**src/rtl/mem_port_arbiter_if.sv**
```systemverilog
// Shared memory-port bundle: per-requester request/completion lanes plus the single memory port.
// The arbiter takes the slave view; requesters and the memory controller together take the master view.
interface mem_port_arbiter_if #(
  parameter int N_REQ  = 4,
  parameter int DATA_W = 32
);
  logic [2*N_REQ-1:0]      req_operation_i;
  logic [32*N_REQ-1:0]     req_addr_i;
  logic [DATA_W*N_REQ-1:0] req_data_i;
  logic [N_REQ-1:0]        req_opdone_o;
  logic [DATA_W-1:0]       req_data_o;
  logic [1:0]              mem_operation_o;
  logic [31:0]             mem_addr_o;
  logic [DATA_W-1:0]       mem_data_o;
  logic [DATA_W-1:0]       mem_data_i;
  logic                    mem_opdone_i;
  logic [N_REQ-1:0]        grant_o;
  logic                    timeout_err_o;
  logic [2:0]              timeout_id_o;

  modport slave (
    input  req_operation_i, req_addr_i, req_data_i, mem_data_i, mem_opdone_i,
    output req_opdone_o, req_data_o, mem_operation_o, mem_addr_o, mem_data_o,
           grant_o, timeout_err_o, timeout_id_o
  );

  modport master (
    output req_operation_i, req_addr_i, req_data_i, mem_data_i, mem_opdone_i,
    input  req_opdone_o, req_data_o, mem_operation_o, mem_addr_o, mem_data_o,
           grant_o, timeout_err_o, timeout_id_o
  );
endinterface

```
**src/rtl/mem_port_arbiter.sv**
```systemverilog
// Round-robin arbiter sharing one registered memory port among N_REQ engines,
// with completion routing back to the winner and a watchdog that frees a stuck port.
module mem_port_arbiter #(
  parameter int N_REQ   = 4,
  parameter int DATA_W  = 32,
  parameter int TIMEOUT = 1024
) (
  input logic               clk,
  input logic               reset,
  mem_port_arbiter_if.slave bus
);
  localparam int              WD_W    = $clog2(TIMEOUT);
  localparam logic [WD_W-1:0] WD_LAST = WD_W'(TIMEOUT - 1);

  typedef enum logic [0:0] {IDLE, GRANT} state_t;

  state_t            state_reg;
  logic [2:0]        last_reg;
  logic [2:0]        gidx_reg;
  logic [WD_W-1:0]   wd_reg;
  logic [N_REQ-1:0]  grant_reg;
  logic [1:0]        op_reg;
  logic [31:0]       addr_reg;
  logic [DATA_W-1:0] data_reg;
  logic              timeout_err_reg;
  logic [2:0]        timeout_id_reg;

  // Ops 01 and 11 both have bit 0 set; 00 and the illegal 10 do not.
  logic [N_REQ-1:0] pend;
  genvar gi;
  generate
    for (gi = 0; gi < N_REQ; gi++) begin : g_pend
      assign pend[gi] = bus.req_operation_i[2*gi];
    end
  endgenerate

  // First pending index strictly above last wins; otherwise wrap to the lowest pending index.
  logic       hi_found, lo_found, win_found;
  logic [2:0] hi_idx, lo_idx, win_idx;
  always_comb begin
    hi_found = 1'b0;
    lo_found = 1'b0;
    hi_idx   = '0;
    lo_idx   = '0;
    for (int j = N_REQ - 1; j >= 0; j--) begin
      if (pend[j]) begin
        if (j > int'(last_reg)) begin
          hi_found = 1'b1;
          hi_idx   = 3'(j);
        end else begin
          lo_found = 1'b1;
          lo_idx   = 3'(j);
        end
      end
    end
    win_found = hi_found | lo_found;
    win_idx   = hi_found ? hi_idx : lo_idx;
  end

  logic [1:0] granted_op;
  logic       abort, expired;
  assign granted_op = bus.req_operation_i[2*int'(gidx_reg) +: 2];
  assign abort      = (granted_op == 2'b00);
  assign expired    = (wd_reg == WD_LAST);

  always_ff @(posedge clk or posedge reset) begin
    if (reset) begin
      state_reg       <= IDLE;
      last_reg        <= 3'(N_REQ - 1);
      gidx_reg        <= '0;
      wd_reg          <= '0;
      grant_reg       <= '0;
      op_reg          <= '0;
      addr_reg        <= '0;
      data_reg        <= '0;
      timeout_err_reg <= 1'b0;
      timeout_id_reg  <= '0;
    end else begin
      case (state_reg)
        IDLE: begin
          wd_reg <= '0;
          if (win_found) begin
            state_reg <= GRANT;
            gidx_reg  <= win_idx;
            grant_reg <= {{(N_REQ-1){1'b0}}, 1'b1} << win_idx;
            op_reg    <= bus.req_operation_i[2*int'(win_idx) +: 2];
            addr_reg  <= bus.req_addr_i[32*int'(win_idx) +: 32];
            data_reg  <= bus.req_data_i[DATA_W*int'(win_idx) +: DATA_W];
          end
        end
        GRANT: begin
          wd_reg <= wd_reg + 1'b1;
          if (bus.mem_opdone_i || abort || expired) begin
            state_reg <= IDLE;
            grant_reg <= '0;
            op_reg    <= '0;
            addr_reg  <= '0;
            data_reg  <= '0;
            last_reg  <= gidx_reg;
            // A completion in the expiry cycle is a normal finish, not a timeout.
            if (!bus.mem_opdone_i && expired) begin
              timeout_err_reg <= 1'b1;
              timeout_id_reg  <= gidx_reg;
            end
          end
        end
        default: state_reg <= IDLE;
      endcase
    end
  end

  assign bus.req_opdone_o    = (state_reg == GRANT && bus.mem_opdone_i) ? grant_reg : '0;
  assign bus.req_data_o      = bus.mem_data_i;
  assign bus.mem_operation_o = op_reg;
  assign bus.mem_addr_o      = addr_reg;
  assign bus.mem_data_o      = data_reg;
  assign bus.grant_o         = grant_reg;
  assign bus.timeout_err_o   = timeout_err_reg;
  assign bus.timeout_id_o    = timeout_id_reg;
endmodule

```
**src/flat_wrapper.sv**
```systemverilog
// flat-port wrapper written by rule: the top's interface ports become plain ports
module mem_port_arbiter_flat 
#(
  parameter int N_REQ   = 4,
  parameter int DATA_W  = 32,
  parameter int TIMEOUT = 1024
)
  (clk, reset, bus_req_operation_i, bus_req_addr_i, bus_req_data_i, bus_mem_data_i, bus_mem_opdone_i, bus_req_opdone_o, bus_req_data_o, bus_mem_operation_o, bus_mem_addr_o, bus_mem_data_o, bus_grant_o, bus_timeout_err_o, bus_timeout_id_o);
  mem_port_arbiter_if #(.N_REQ(N_REQ), .DATA_W(DATA_W)) bus_i ();
  input logic clk;
  input logic reset;
  input wire logic [$bits(bus_i.req_operation_i)-1:0] bus_req_operation_i;
  input wire logic [$bits(bus_i.req_addr_i)-1:0] bus_req_addr_i;
  input wire logic [$bits(bus_i.req_data_i)-1:0] bus_req_data_i;
  input wire logic [$bits(bus_i.mem_data_i)-1:0] bus_mem_data_i;
  input wire logic [$bits(bus_i.mem_opdone_i)-1:0] bus_mem_opdone_i;
  output wire logic [$bits(bus_i.req_opdone_o)-1:0] bus_req_opdone_o;
  output wire logic [$bits(bus_i.req_data_o)-1:0] bus_req_data_o;
  output wire logic [$bits(bus_i.mem_operation_o)-1:0] bus_mem_operation_o;
  output wire logic [$bits(bus_i.mem_addr_o)-1:0] bus_mem_addr_o;
  output wire logic [$bits(bus_i.mem_data_o)-1:0] bus_mem_data_o;
  output wire logic [$bits(bus_i.grant_o)-1:0] bus_grant_o;
  output wire logic [$bits(bus_i.timeout_err_o)-1:0] bus_timeout_err_o;
  output wire logic [$bits(bus_i.timeout_id_o)-1:0] bus_timeout_id_o;
  assign bus_i.req_operation_i = bus_req_operation_i;
  assign bus_i.req_addr_i = bus_req_addr_i;
  assign bus_i.req_data_i = bus_req_data_i;
  assign bus_i.mem_data_i = bus_mem_data_i;
  assign bus_i.mem_opdone_i = bus_mem_opdone_i;
  assign bus_req_opdone_o = bus_i.req_opdone_o;
  assign bus_req_data_o = bus_i.req_data_o;
  assign bus_mem_operation_o = bus_i.mem_operation_o;
  assign bus_mem_addr_o = bus_i.mem_addr_o;
  assign bus_mem_data_o = bus_i.mem_data_o;
  assign bus_grant_o = bus_i.grant_o;
  assign bus_timeout_err_o = bus_i.timeout_err_o;
  assign bus_timeout_id_o = bus_i.timeout_id_o;
  mem_port_arbiter #(.N_REQ(N_REQ), .DATA_W(DATA_W), .TIMEOUT(TIMEOUT)) u_core (.clk(clk), .reset(reset), .bus(bus_i));
endmodule
```
**config.mk**
```make
export PLATFORM = ihp-sg13g2
export DESIGN_NAME = mem_port_arbiter_flat
export DESIGN_NICKNAME = d
export VERILOG_FILES = /design/src/rtl/mem_port_arbiter_if.sv /design/src/rtl/mem_port_arbiter.sv /design/src/flat_wrapper.sv
export SDC_FILE = /design/constraint.sdc
export NUM_CORES = 1
export LEC_CHECK = 0
export BUFFER_PORTS_ARGS = -buffer_cell sg13g2_buf_2
export CORE_MARGIN = 20
export CORE_UTILIZATION = 40
export CTS_BUF_LIST = sg13g2_buf_8
export DETAILED_ROUTE_END_ITERATION = 16
export PLACE_DENSITY_LB_ADDON = 0.1
export SYNTH_ARGS = -nofsm -noshare
export SYNTH_HDL_FRONTEND = slang
export SYNTH_SLANG_ARGS = --single-unit
```
**constraint.sdc**
```tcl
create_clock -name clk -period 2.65 [get_ports clk]
set_clock_uncertainty 0.15 [all_clocks]
set_input_delay 0.53 -clock clk [delete_from_list [all_inputs] [get_ports clk]]
set_output_delay 0.53 -clock clk [all_outputs]
set_load 0.1 [all_outputs]
```
== Word level (Yosys, flattened, before mapping) ==
Index checks and enable logic that the tools add are counted.

* Flip-flop bits (word level): 91
* Input port bits: 299
* Output and inout bits: 110
* Logic and storage cells: 77

* Add/sub/neg operators: 1
* Magnitude comparators: 3
* Equal/unequal tests: 3
* Shift-type cells: 5
* Mux-type cells: 43
* Bitwise gates (word level): 2
* Reductions and logical operators: 10

{| class="wikitable"
|+ Operator list
! kind !! count
|-
| $shiftx 128x9->32 || 2
|-
| $pmux 32 s2 || 2
|-
| $mux 32 || 3
|-
| $mux 3 || 12
|-
| $pmux 10 s2 || 1
|-
| $shiftx 8x5->2 || 2
|-
| $mux 1 || 15
|-
| $mux 4 || 3
|-
| $add 10x1->10 const B || 1
|-
| $eq 10x10->1 const B || 1
|-
| $mux 2 || 4
|-
| $pmux 4 s2 || 1
|-
| $gt 2x3->1 const A || 2
|-
| $reduce_and 2->1 || 3
|-
| $pmux 2 s2 || 1
|-
| $shl 1x3->4 const A || 1
|-
| $gt 1x3->1 const A || 1
|-
| $reduce_and 3->1 || 1
|-
| $logic_and 1x1->1 || 2
|-
| $logic_not 2->1 || 1
|-
| $logic_or 1x1->1 || 2
|-
| $ne 2x1->1 const B || 1
|-
| $ne 2x2->1 const B || 1
|-
| $pmux 1 s2 || 1
|-
| 3 further kinds || 3
|}

== Longest topological paths before layout ==
Gate-level depths: netlist of run 1.

* Depth in word-level cells: 12
* Depth in mapped cells: 9
* Gate-level depth less buffers: 5

== Worst setup path before layout of run 1 ==
OpenSTA, ideal clock, no wires.

* Kind: flip-flop to output port
* From: register u_core.state_reg
* To: output bus_req_opdone_o[0]
* Arrival time: 1.030 ns
* Data required time: 1.970 ns
* Setup slack: 0.940 ns
* Stages on the path, launching flop included: 6
* Buffers on the path: 3
* Cells stage by stage: dfrbpq_1 -> buf_1 -> buf_1 -> buf_1 -> and2_1 -> and2_1

* Longest elaborated chain between the ends: 2

{| class="wikitable"
|+ RTL lines
! item !! RTL line !! text
|-
| start: declaration || mem_port_arbiter.sv:17 || <nowiki>state_t state_reg;</nowiki>
|-
| start signal: assignment || mem_port_arbiter.sv:68 || <nowiki>state_reg <= IDLE;</nowiki>
|-
| start signal: assignment || mem_port_arbiter.sv:83 || <nowiki>state_reg <= GRANT;</nowiki>
|-
| start signal: assignment || mem_port_arbiter.sv:94 || <nowiki>state_reg <= IDLE;</nowiki>
|-
| $logic_and 1x1->1 || mem_port_arbiter.sv:112 || <nowiki>assign bus.req_opdone_o = (state_reg == GRANT && bus.mem_opdone_i) ? grant_reg : '0;</nowiki>
|-
| $mux 4 || mem_port_arbiter.sv:112 ||
|-
| end: declaration || flat_wrapper.sv:17 || <nowiki>output wire logic [$bits(bus_i.req_opdone_o)-1:0] bus_req_opdone_o;</nowiki>
|}

Every way passes these cells.

== Final worst setup path of run 1 ==
* From: input bus_req_operation_i[6]
* To: register u_core.data_reg[4], in the netlist u_core.bus.mem_data_o[4]

* Longest elaborated chain between the ends: 10
* Elaborated cells on any way between the ends: 34
* Classes of those cells: eq/ne: 2; shift: 2; mux: 25; bitwise: 1; reduce/logical: 4

{| class="wikitable"
|+ RTL lines
! item !! RTL line !! text
|-
| start: declaration || flat_wrapper.sv:12 || <nowiki>input wire logic [$bits(bus_i.req_operation_i)-1:0] bus_req_operation_i;</nowiki>
|-
| $mux 3 || mem_port_arbiter.sv:46 || <nowiki>if (pend[j]) begin</nowiki>
|-
| $mux 3 || mem_port_arbiter.sv:47 || <nowiki>if (j > int'(last_reg)) begin</nowiki>
|-
| $mux 3 || mem_port_arbiter.sv:46 ||
|-
| $mux 3 || mem_port_arbiter.sv:47 ||
|-
| $mux 3 (2 in a row) || mem_port_arbiter.sv:46 ||
|-
| $mux 3 || mem_port_arbiter.sv:57 || <nowiki>win_idx = hi_found ? hi_idx : lo_idx;</nowiki>
|-
| $shiftx 128x9->32 || mem_port_arbiter.sv:88 || <nowiki>data_reg <= bus.req_data_i[DATA_W*int'(win_idx) +: DATA_W];</nowiki>
|-
| $mux 32 || mem_port_arbiter.sv:82 || <nowiki>if (win_found) begin</nowiki>
|-
| $pmux 32 s2 || mem_port_arbiter.sv:79 || <nowiki>case (state_reg)</nowiki>
|-
| end signal: assignment || mem_port_arbiter.sv:88 ||
|-
| end: declaration || mem_port_arbiter.sv:24 || <nowiki>logic [DATA_W-1:0] data_reg;</nowiki>
|}

Several ways; a longest one is shown, not always the timed one. The select of a mux whose other input is x is not followed.
A chain may end at the register's enable or synchronous reset.

==> summary.md, run 1 <==
| Metric | Value |
|---|---|
| Status | finished, violations left |
| Failing checks | fanout limit |
| Drt total wl | 47.69 mm |
| Metal4 wire length | 1.476 mm |
| Mapped Cells | 1082 |
| Total Die Area | 53110 um2 |
| Mux cell area share after synthesis | 0.5003% |
| Static leakage | 1174 nW |
| Critical path class | input port to flip-flop |
| Total gr overflow | 0 |
| IO Pins | 409 |
| Top sig layer | Metal5 |
| Max-fanout violation count | 1 |
| FMAX | 493.3 MHz |
| Compound-cell area share of the yosys netlist | 20.74% |
| Final period utilization | 76.49% |
| Top cells by area, synth | dfrbpq_1 30%, nand4_1 10%, o21ai_1 8.8% |
| Synth area leader | dfrbpq_1 |
| Diode count | 0 |
| Yosys reg bits | 88 |
| DIE WIDTH | 230.5 um |
| Xor/xnor share of the synthesized area | 0.9005% |
| Clock Tree Root | buf_8 |
| Routed Antenna Nets | 0 |
| Post_cts resized | 0 |
| Library cells used by synthesis | 35 |
| Max_cap viols | 0 |
| # nets final | 1786 |
| Syn avg cell area | 13.41 um2 |
| Min-delay worst type | flip-flop to flip-flop |
| # rows | 49 |
| Clock-pin slew on the worst setup and hold paths | 0.03 ns |
| Internal power | 4.271 mW |
| Actual slew at the worst max-slew pin | 0.6289 ns |
| Sink Count | 88 |
| Finished Core Util | 50.01% |
| Setup violations, final | 0 |
| Routed wl Metal3 | 22.21 mm |
| Clock Latency Late Sink | 0.24 ns |
| DRT Metal2 WL | 24.00 mm |
| Initial antenna violation count | 0 |
| Register area share after synthesis | 29.72% |
| Hold Violations, Final | 0 |
| DRC | 0 |
| GP Congestion | 0.6199 |
| Via count | 9306 |
| Switching power | 3.629 mW |
| Setup Fix Bufs, Post-CTS | 0 |
| Synthesized area | 14510 um2 |
| WP data required | 2.62 ns |
| Core footprint | 35210 um2 |
| CP startpoint kind | input port |
| Area Growth Syn to Fin | 21.35% |
| Worst setup EP type | flip-flop |
| Mapped Nets | 1381 |
| Clock period minus final worst setup slack | 2.027 ns |
| GRT Util Overall | 11.54% |
| HPWL Detailed | 39.80 mm |
| Placed Cells incl. Taps | 1468 |
| CP arrival | 2.00 ns |
| Unrepaired setup endpoints after global routing | no |
| Setup TNS | 0 ns |
| # hold bufs at CTS | 0 |
| Effective utilization at floorplan | 41.21% |
| WL/cell | 31.94 um |
| Maximum vdd ir drop | 0.007044 V |
| Post-Layout Cell Count | 1493 |
| Max clock buf depth | 2 |
| First-pass GRT wire length | 69.89 mm |
| Vias in the first global route | 9471 |
| Sequential share of power | 34.0% |
| Synth warn | 1 |
| Largest family of logic cells by synthesized area | simple AND/OR/NAND/NOR gates |
| Chip Height | 230.5 um |
| Drt via density | 6.233 |
| Largest net degree at the start of global routing | 17 |
| Tap cell count | 0 |
| H-tree lvl count | 4 |
| Crit-path max FO | 8 |
| Initial DRC count | 506 |
| Simple-gate share of the synthesized area | 33.56% |
| PwrDens | 448.8 nW/um2 |
| Sw Share | 45.93% |
| Comb pwr share | 55.4% |
| Worst slew margin | 74.92% |
| Clock share of power | 10.6% |
| Max Slew Vio Count | 0 |
| Share of layout cells above drive strength 1 | 26.52% |
| TritonRoute pass-1 iters | 5 |
| CTS tree | done |
| CTS Buf Count | 17 |
| Synth top area share | 29.72% |
| Port Buffer Count | 343 |
[cells in the mapped netlist]
library cell and n:
or3_1 1, and3_1 1, a21oi_2 2, nand3_1 69, tielo 1, nor3_2 1, buf_8 21, a22oi_1 67
dfrbpq_1 88, a21oi_1 4, nand2b_1 69, nor2b_1 3, buf_2 34, xnor2_1 3, buf_1 74, nor4_2 1
nand4_1 133, mux2_1 4, and4_1 1, nand3b_1 1, or2_1 7, nand2_2 1, nand2_1 74, xor2_1 6
a21o_1 67, o21ai_1 141, nor4_1 1, a221oi_1 6, inv_1 10, and2_1 137, buf_4 21, nor2b_2 1
buf_16 9, nor2_1 20, nor3_1 3
[cell usage in the layout, fill, tap and decap left out, types with 7 or more instances in the layout]
| cell type | n |
|---|---|
| a21o_1 | 67 |
| a22oi_1 | 67 |
| and2_1 | 137 |
| buf_1 | 172 |
| buf_2 | 366 |
| buf_8 | 21 |
| dfrbpq_1 | 88 |
| inv_1 | 18 |
| nand2_1 | 74 |
| nand2b_1 | 69 |
| nand3_1 | 69 |
| nand4_1 | 133 |
| nor2_1 | 20 |
| o21ai_1 | 141 |
| or2_1 | 7 |
[layout make-up]
cell class	count	area, um2
inverter	10	54.43
clock inverter	8	43.55
clock buffer	17	401.0
timing repair buffer	545	4707
multi-input combinational	824	8083
sequential	88	4311
fill	2237	17600
tie	1	7.258
[layer usage]
layer | track usage (%) | vias to the layer above
Metal4 | 0.4406 | 2
Metal5 | 0 | -
Metal2 | 27.35 | 4329
Metal1 | - | 4740
Metal3 | 19.24 | 235
[power groups by stage]
stage | clock (mW) | combinational, mW | sequential (mW)
2_1_floorplan | 0 | 2.26 | 3.95
6_report | 0.840 | 4.38 | 2.69
5_1_grt | 0.909 | 4.68 | 2.73
4_1_cts | 0.851 | 4.39 | 2.69
3_3_place_gp | 0 | 4.35 | 2.69
3_5_place_dp | 0 | 4.37 | 2.70
[critical path, cell delays in order]
cell,delay [ns]
buf_2,0.10
o21ai_1,0.11
o21ai_1,0.06
a221oi_1,0.54
buf_2,0.30
buf_1,0.16
o21ai_1,0.09
a21o_1,0.11
[worst paths after layout]
path | slack (ns) | cells past startpoint | start | to
setup / recovery | 0.62 | 8 | bus_req_operation_i[6] | u_core.bus.mem_data_o[4]$_DFFE_PP0P_
hold / removal | 0.15 | 2 | u_core.bus.mem_operation_o[0]$_DFFE_PP0P_ | u_core.bus.mem_operation_o[0]$_DFFE_PP0P_
setup reg to reg | 0.83 | 7 | u_core.gidx_reg[0]$_DFFE_PP0P_ | u_core.bus.mem_data_o[4]$_DFFE_PP0P_
hold reg to reg | 0.15 | 2 | u_core.bus.mem_operation_o[0]$_DFFE_PP0P_ | u_core.bus.mem_operation_o[0]$_DFFE_PP0P_
max in group asynchronous | 1.29 | 5 | reset | u_core.bus.mem_data_o[25]$_DFFE_PP0P_
min in group asynchronous | 0.50 | 2 | reset | u_core.bus.mem_data_o[16]$_DFFE_PP0P_
[metrics by stage]
| stage | setup slack [ns] | hold WS, ns | power, mW | area, um2 |
|---|---|---|---|---|
| 6_report | 0.6230 | 0.1497 | 7.901 | 17610 |
| 5_1_grt | 0.5692 | 0.1721 | 8.319 | 17610 |
| 4_1_cts | 0.6659 | 0.1431 | 7.925 | 17610 |
| 3_5_place_dp | 0.4208 | 0.1351 | 7.078 | 17160 |
| 3_3_place_gp | 0.3843 | 0.1291 | 7.042 | 17160 |
| 2_1_floorplan | 0.2407 | 0.1579 | 6.216 | 14510 |
[kinds of logic (layout without fill, tap and decap cells)]
family	count (synthesis)	in the layout
AO/OA/AOI/OAI	287	287
XOR/XNOR	9	9
buffers and inverters	169	580
flip-flops	88	88
multiplexers	4	4
other	1	1
AND/OR/NAND/NOR	524	524
Note: power is estimated with default switching activity, not from simulation.
==> inputs of run 2 (changes only) <==
==> constraint.sdc (replaced) <==
create_clock -name clk -period 1.7 [get_ports clk]
set_clock_uncertainty 0.15 [all_clocks]
set_input_delay 0.34 -clock clk [delete_from_list [all_inputs] [get_ports clk]]
set_output_delay 0.34 -clock clk [all_outputs]
set_load 0.1 [all_outputs]
==> run 2 against run 1 <==
  * The run still ends with fanout limit unresolved
  * Count of clock-buffer cells in the layout unchanged
  * Final cell count up 1.4%
  * Via count increased by 1.0%
  * Combinational power grew 66%
  * Worst setup slack got worse by 0.49 ns
  * Total power up 62%
  * Sequential power increased by 57%
  * Clock power grew 56%
  * Register-to-register slack worse by 0.68 ns
  * Wire length increased by 1.7%
  * Worst hold slack worse by 0.0079 ns
  * Utilization is 2.4 points higher
  * Highest routed layer is now Metal4
==> summary.md, run 2 (synthesis results as in run 1) <==
| Metric | Value |
|---|---|
| # hold bufs at CTS | 0 (unchanged) |
| Fillers | 2194 (-1.9%) |
| Critical path class | input port to flip-flop |
| Port Buffer Count | 343 (unchanged) |
| Max clock buf depth | 2 (unchanged) |
| Sw Share | 44.79% (-1.1 points) |
| Max-fanout violation count | 1 (unchanged) |
| Failing checks | fanout limit |
| Total gr overflow | 0 (unchanged) |
| First-pass GRT wire length | 71.40 mm (+2.2%) |
| Effective utilization at floorplan | 41.21% (unchanged) |
| DRC | 0 (unchanged) |
| Share of layout cells above drive strength 1 | 31.11% (+4.6 points) |
| Critical path's slowest cell | a221oi_1 |
| CTS tree | done |
| Status | finished, violations left |
| Tap cell count | 0 (unchanged) |
| CP arrival | 1.53 ns (-0.47 ns) |
| Total Die Area | 53110 um2 (unchanged) |
| Post_cts resized | 0 (unchanged) |
| Switching power | 5.725 mW (+58%) |
| Actual slew at the worst max-slew pin | 0.2832 ns (-0.3457 ns) |
| Clock Tree Root | buf_8 |
| Crit-path cells | buf_2 > buf_1 > o21ai_1 > o21ai_1 > a221oi_1 > buf_2 > buf_2 > buf_8 > o21ai_1 > a21o_1 |
| Clock period minus final worst setup slack | 1.564 ns |
| Hold WS | 0.1418 ns (-0.007895 ns) |
| Diode count | 0 (unchanged) |
| Comb pwr share | 56.8% (+1.4 points) |
| Final WS setup | 0.1364 ns (-0.4866 ns) |
| Area Growth Syn to Fin | 27.14% |
| Max_cap viols | 0 (unchanged) |
| # rows | 49 (unchanged) |
| H-tree lvl count | 4 (unchanged) |
| WL/cell | 32.05 um (+0.32%) |
| Hold Violations, Final | 0 (unchanged) |
| DIE WIDTH | 230.5 um (unchanged) |
| Maximum vdd ir drop | 0.02037 V (+190%) |
| Core footprint | 35210 um2 (unchanged) |
| Initial DRC count | 492 (-2.8%) |
| FMAX | 639.6 MHz |
| Routed Antenna Nets | 0 (unchanged) |
| Worst path max stage delay | 0.25 ns (-0.29 ns) |
| Clock share of power | 10.2% (-0.4 points) |
| Internal power | 7.056 mW (+65%) |
| CTS Buf Count | 17 (unchanged) |
| CP startpoint kind | input port |
| Pwr Total | 12.78 mW (+62%) |
| PwrDens | 692.9 nW/um2 (+54%) |
| Setup Fix Bufs, Post-CTS | 0 (unchanged) |
| Drt total wl | 48.52 mm (+1.7%) |
| Largest net degree at the start of global routing | 17 (unchanged) |
| Commonest cells after routing, fill and taps aside | 390 x buf_2, 141 x o21ai_1, 137 x and2_1, 133 x nand4_1, 119 x buf_1 |
| HPWL Detailed | 40.38 mm (+1.5%) |
| Final period utilization | 91.97% |
| Sequential share of power | 33.0% (-1.0 points) |
| TritonRoute pass-1 iters | 5 (unchanged) |
| Worst setup EP type | flip-flop |
| Post-Place Setup Slack | -0.07616 ns (-0.4970 ns) |
| Clock-pin slew on the worst setup and hold paths | 0.03 ns (about the same) |
| Setup TNS | 0 ns (unchanged) |
| Sink Count | 88 (unchanged) |
| Max Slew Vio Count | 0 (unchanged) |
| Crit-path max FO | 7 (-1) |
| GRT Util Overall | 11.76% (+0.23 points) |
| Static leakage | 1145 nW (-2.5%) |
| Drt via density | 6.210 (-0.37%) |
| IO Pins | 409 (unchanged) |
| Via count | 9402 (+1.0%) |
| Setup violations, final | 0 (unchanged) |
| # nets final | 1807 (+1.2%) |
| WP data required | 1.67 ns (-0.95 ns) |
| GP Congestion | 0.6359 (+2.6%) |
| Most common cell after layout, fill and taps aside | buf_2 |
| Initial antenna violation count | 0 (unchanged) |
| Vias in the first global route | 9638 (+1.8%) |
| Worst slew margin | 88.71% (+14 points) |
| Unrepaired setup endpoints after global routing | no |
| Min-delay worst type | flip-flop to flip-flop |
| Chip Height | 230.5 um (unchanged) |
| Clock Latency Late Sink | 0.23 ns (about the same) |
run 2: cell types whose count changed in the layout (fill, tap and decap cells not counted):
cell,change
buf_4,+24
inv_2,+1
buf_16,+2
inv_1,-1
buf_1,-53
buf_2,+24
buf_8,+24
run 2: per-layer routing:
layer   wire length (um)  track usage (%)  up-vias  share of wire, %
Metal4              2023           0.4242        0               4.2
Metal5                 0                0        -                 0
Metal2             24250            28.28     4332                50
Metal3             22250            19.34      298                46
Metal1                 -                -     4772                 -
run 2: stage by stage:
step,cell area [um2],utilization (%),std cells
CTS,18450,52.40,1514
floorplan,14510,-,1082
finish,18450,52.40,1514
global route,18450,52.40,1514
detailed placement,18000,51.13,1489
global placement,18000,51.13,1489
run 2: worst paths after layout:
| check | depth (start not counted) | end | startpoint | slack (ns) |
|---|---|---|---|---|
| max | 10 | u_core.bus.mem_data_o[23]$_DFFE_PP0P_ | bus_req_operation_i[6] | 0.14 |
| min | 2 | u_core.bus.mem_operation_o[0]$_DFFE_PP0P_ | u_core.bus.mem_operation_o[0]$_DFFE_PP0P_ | 0.14 |
| max reg2reg | 7 | u_core.bus.mem_addr_o[15]$_DFFE_PP0P_ | u_core.wd_reg[0]$_DFF_PP0_ | 0.15 |
| min reg2reg | 2 | u_core.bus.mem_operation_o[0]$_DFFE_PP0P_ | u_core.bus.mem_operation_o[0]$_DFFE_PP0P_ | 0.14 |
| max in group asynchronous | 4 | u_core.bus.grant_o[1]$_DFFE_PP0P_ | reset | 0.72 |
| min in group asynchronous | 3 | u_core.last_reg[1]$_DFFE_PP1P_ | reset | 0.34 |
run 2: area by class of cell:
class                      instances  area, um2  area share, %
multi-input combinational        824       8083          43.82
timing repair buffer             566       5545          30.06
sequential                        88       4311          23.37
clock buffer                      17      401.0          2.174
inverter                          10      56.25         0.3049
clock inverter                     8      43.55         0.2361
tie                                1      7.258        0.03934
run 2: critical path: cells and delay by family:
kind / cells / cell delay, ns
AO/OA/AOI/OAI: 5 / 0.59
buffers and inverters: 5 / 0.60
run 2: power by group through the flow:
stage               clock network (mW)  logic [mW]  registers [mW]
finish                            1.31        7.26            4.22
detailed placement                   0        7.28            4.24
global placement                     0        7.24            4.23
CTS                               1.33        7.29            4.22
global route                      1.41        7.77            4.29
floorplan                            0        3.53            6.15
==> inputs of run 3 (changes only) <==
--- a/config.mk
+++ b/config.mk
@@ -6,9 +6,10 @@
 export NUM_CORES = 1
 export LEC_CHECK = 0
 export BUFFER_PORTS_ARGS = -buffer_cell sg13g2_buf_2
+export CORE_ASPECT_RATIO = 1.25
 export CORE_MARGIN = 20
 export CORE_UTILIZATION = 40
-export CTS_BUF_LIST = sg13g2_buf_8
+export CTS_BUF_LIST = sg13g2_buf_4 sg13g2_buf_8 sg13g2_buf_16
 export DETAILED_ROUTE_END_ITERATION = 16
 export PLACE_DENSITY_LB_ADDON = 0.1
 export SYNTH_ARGS = -nofsm -noshare
==> run 3 against run 2 <==
  * The run still ends with fanout limit unresolved
  * Largest cell class unchanged
  * Critical path type is now flip-flop to flip-flop
  * Die area up 0.18%
  * Via count rose by 1.2%
  * Fmax up 0.78%
==> summary.md, run 3 (synthesis results as in run 1) <==
| Metric | Value |
|---|---|
| Metal4 wire length | 2.101 mm (+3.9%) |
| WL/cell | 31.86 um (-0.59%) |
| Vias in the first global route | 9489 (-1.5%) |
| Clock Tree Root | buf_8 |
| Seq. cell area | 4313 um2 (about the same) |
| Clock period minus final worst setup slack | 1.551 ns (-0.01206 ns) |
| Status | finished, violations left |
| Share of layout cells above drive strength 1 | 31.91% (+0.80 points) |
| CP startpoint kind | flip-flop |
| Hold endpoint | u_core.bus.mem_operation_o[0]$_DFFE_PP0P_ |
| Port Buffer Count | 343 (unchanged) |
| Commonest cells after routing, fill and taps aside | 397 x buf_2, 141 x o21ai_1, 137 x and2_1, 133 x nand4_1, 116 x buf_1 |
| PwrDens | 722.0 nW/um2 (+4.2%) |
| Area Growth Syn to Fin | 31.39% |
| Worst Hold Depth | 2 (unchanged) |
| Critical path's slowest cell | dfrbpq_2 |
| # rows | 55 (+12%) |
| CTS Buf Count | 17 (unchanged) |
| Initial antenna violation count | 0 (unchanged) |
| R2R cell count | 9 (+2) |
| CTS tree | done |
| Critical path class | flip-flop to flip-flop |
| Unrepaired setup endpoints after global routing | no |
| Setup violations, final | 0 (unchanged) |
| GRT Util Overall | 11.80% (+0.034 points) |
| Worst setup EP type | flip-flop |
| TritonRoute pass-1 iters | 5 (unchanged) |
| Chip Height | 252.9 um (+9.8%) |
| Fillers | 2144 (-2.3%) |
| Worst path max stage delay | 0.23 ns (-0.02 ns) |
| Min-delay worst type | flip-flop to flip-flop |
| Max-fanout violation count | 1 (unchanged) |
| Worst slew margin | 89.73% (+1.0 points) |
| Tap cell count | 0 (unchanged) |
| Hold Violations, Final | 0 (unchanged) |
| Clock Latency Late Sink | 0.29 ns (+0.06 ns) |
| Effective utilization at floorplan | 41.07% (-0.14 points) |
| Sink Count | 88 (unchanged) |
| Diode count | 0 (unchanged) |
| Total gr overflow | 0 (unchanged) |
| Largest net degree at the start of global routing | 17 (unchanged) |
| WP data required | 1.73 ns (+0.06 ns) |
| Clock-pin slew on the worst setup and hold paths | 0.03 ns (about the same) |
| Max Slew Vio Count | 0 (unchanged) |
| Initial DRC count | 693 (+41%) |
| FF-to-FF End | u_core.bus.mem_addr_o[18]$_DFFE_PP0P_ |
| DIE WIDTH | 210.4 um (-8.7%) |
| Routed wl Metal3 | 21.63 mm (-2.8%) |
| Drt total wl | 48.62 mm (+0.20%) |
| CP arrival | 1.58 ns (+0.05 ns) |
| Top sig layer | Metal5 |
| Post-Layout Cell Count | 1526 (+0.79%) |
| Most common cell after layout, fill and taps aside | buf_2 |
| Max clock buf depth | 2 (unchanged) |
| Setup slack, reg-to-reg | 0.15 ns (about the same) |
| DRT Metal2 WL | 24.86 mm (+2.5%) |
| Final period utilization | 91.26% (-0.71 points) |
| GP Congestion | 0.6064 (-4.6%) |
| Placed Cells incl. Taps | 1501 (+0.81%) |
| Crit-path cells | buf_1 > nor2b_1 > o21ai_1 > buf_4 > buf_2 > buf_1 > nand4_1 > nand4_1 > a21o_1 |
| Routed Antenna Nets | 0 (unchanged) |
| Crit path max-delay family | buffers and inverters |
| Total Die Area | 53210 um2 (+0.18%) |
| Maximum vdd ir drop | 0.01741 V (-15%) |
| Failing checks | fanout limit |
| Max_cap viols | 0 (unchanged) |
| Hold_sp | u_core.bus.mem_operation_o[0]$_DFFE_PP0P_ |
| Static leakage | 1132 nW (-1.2%) |
| First-pass GRT wire length | 71.09 mm (-0.43%) |
| Via count | 9516 (+1.2%) |
| HPWL Detailed | 41.17 mm (+2.0%) |
| Core footprint | 35330 um2 (+0.34%) |
| R2R Path Start | u_core.last_reg[1]$_DFFE_PP1P_ |
| Multi-input logic area | 8083 um2 (unchanged) |
| DRC | 0 (unchanged) |
| Crit-path max FO | 8 (+1) |
| Drt via density | 6.236 (+0.42%) |
| Actual slew at the worst max-slew pin | 0.2575 ns (-0.02574 ns) |
| # nets final | 1819 (+0.66%) |
| Pwr Total | 13.76 mW (+7.7%) |
| FMAX | 644.5 MHz (+0.78%) |
| H-tree lvl count | 4 (unchanged) |
| Bufs and invs on worst path | 4 (-1) |
| IO Pins | 409 (unchanged) |
| Setup TNS | 0 ns (unchanged) |
-- run 3: metal layers --
layer   vias up  track usage (%)
Metal1     4806                -
Metal2     4375            29.42
Metal3      328            18.47
Metal4        7           0.5423
Metal5        -                0
-- run 3: worst max-delay path by stage --
stage	cells after the start	to	slack [ns]	from
2_1_floorplan	5	bus_req_opdone_o[0]	0.18	u_core.state_reg$_DFF_PP0_
3_3_place_gp	9	u_core.bus.mem_data_o[16]$_DFFE_PP0P_	-0.01	bus_req_operation_i[0]
3_5_place_dp	11	u_core.bus.mem_addr_o[26]$_DFFE_PP0P_	-0.09	bus_req_operation_i[6]
4_1_cts	9	u_core.bus.mem_addr_o[18]$_DFFE_PP0P_	0.11	u_core.last_reg[1]$_DFFE_PP1P_
5_1_grt	7	u_core.bus.mem_addr_o[29]$_DFFE_PP0P_	0.04	u_core.wd_reg[2]$_DFF_PP0_
6_report	9	u_core.bus.mem_addr_o[18]$_DFFE_PP0P_	0.15	u_core.last_reg[1]$_DFFE_PP1P_
-- run 3: report_power, final --
group | switching, mW | total (mW) | internal [mW]
registers | 0.399 | 4.23 | 3.83
logic | 4.81 | 7.44 | 2.63
clock network | 0.670 | 2.09 | 1.42
total | 5.88 | 13.8 | 7.88
-- run 3: stage by stage --
stage	utilization, %	hold WS (ns)	setup WS (ns)	cell area [um2]
after global routing	53.97	0.1471	0.04471	19060
after floorplan	-	0.1579	0.1804	14510
after detailed placement	51.72	0.1437	-0.09197	18270
final	53.97	0.1525	0.1485	19060
after CTS	53.96	0.1478	0.1122	19060
after global placement	51.69	0.1389	-0.01331	18260
-- run 3: layout make-up --
class                           instances  share of cell area, %
Inverter                               10                 0.2950
Clock inverter                          8                 0.2284
Sequential cell                        88                  22.62
Multi-Input combinational cell        824                  42.40
Tie cell                                1                0.03807
Clock buffer                           17                  3.931
Timing Repair Buffer                  578                  30.48
-- run 3: worst register-to-register path, delay by kind of cell (launching register included) --
kind                   cells  stage delay [ns]
AOI/OAI and AO/OA          2             0.24
buffers and inverters      4             0.54
DFF                        1             0.23
and+or+nand+nor            3             0.27
-- run 3: timing repair --
| item | 4_1_cts | 5_1_grt |
|---|---|---|
| setup buffers | 0 | 0 |
| endpoints found under the setup margin | 0 | 1 |
| hold buffers | 0 | 0 |
| gates resized for setup | 0 | 1 |
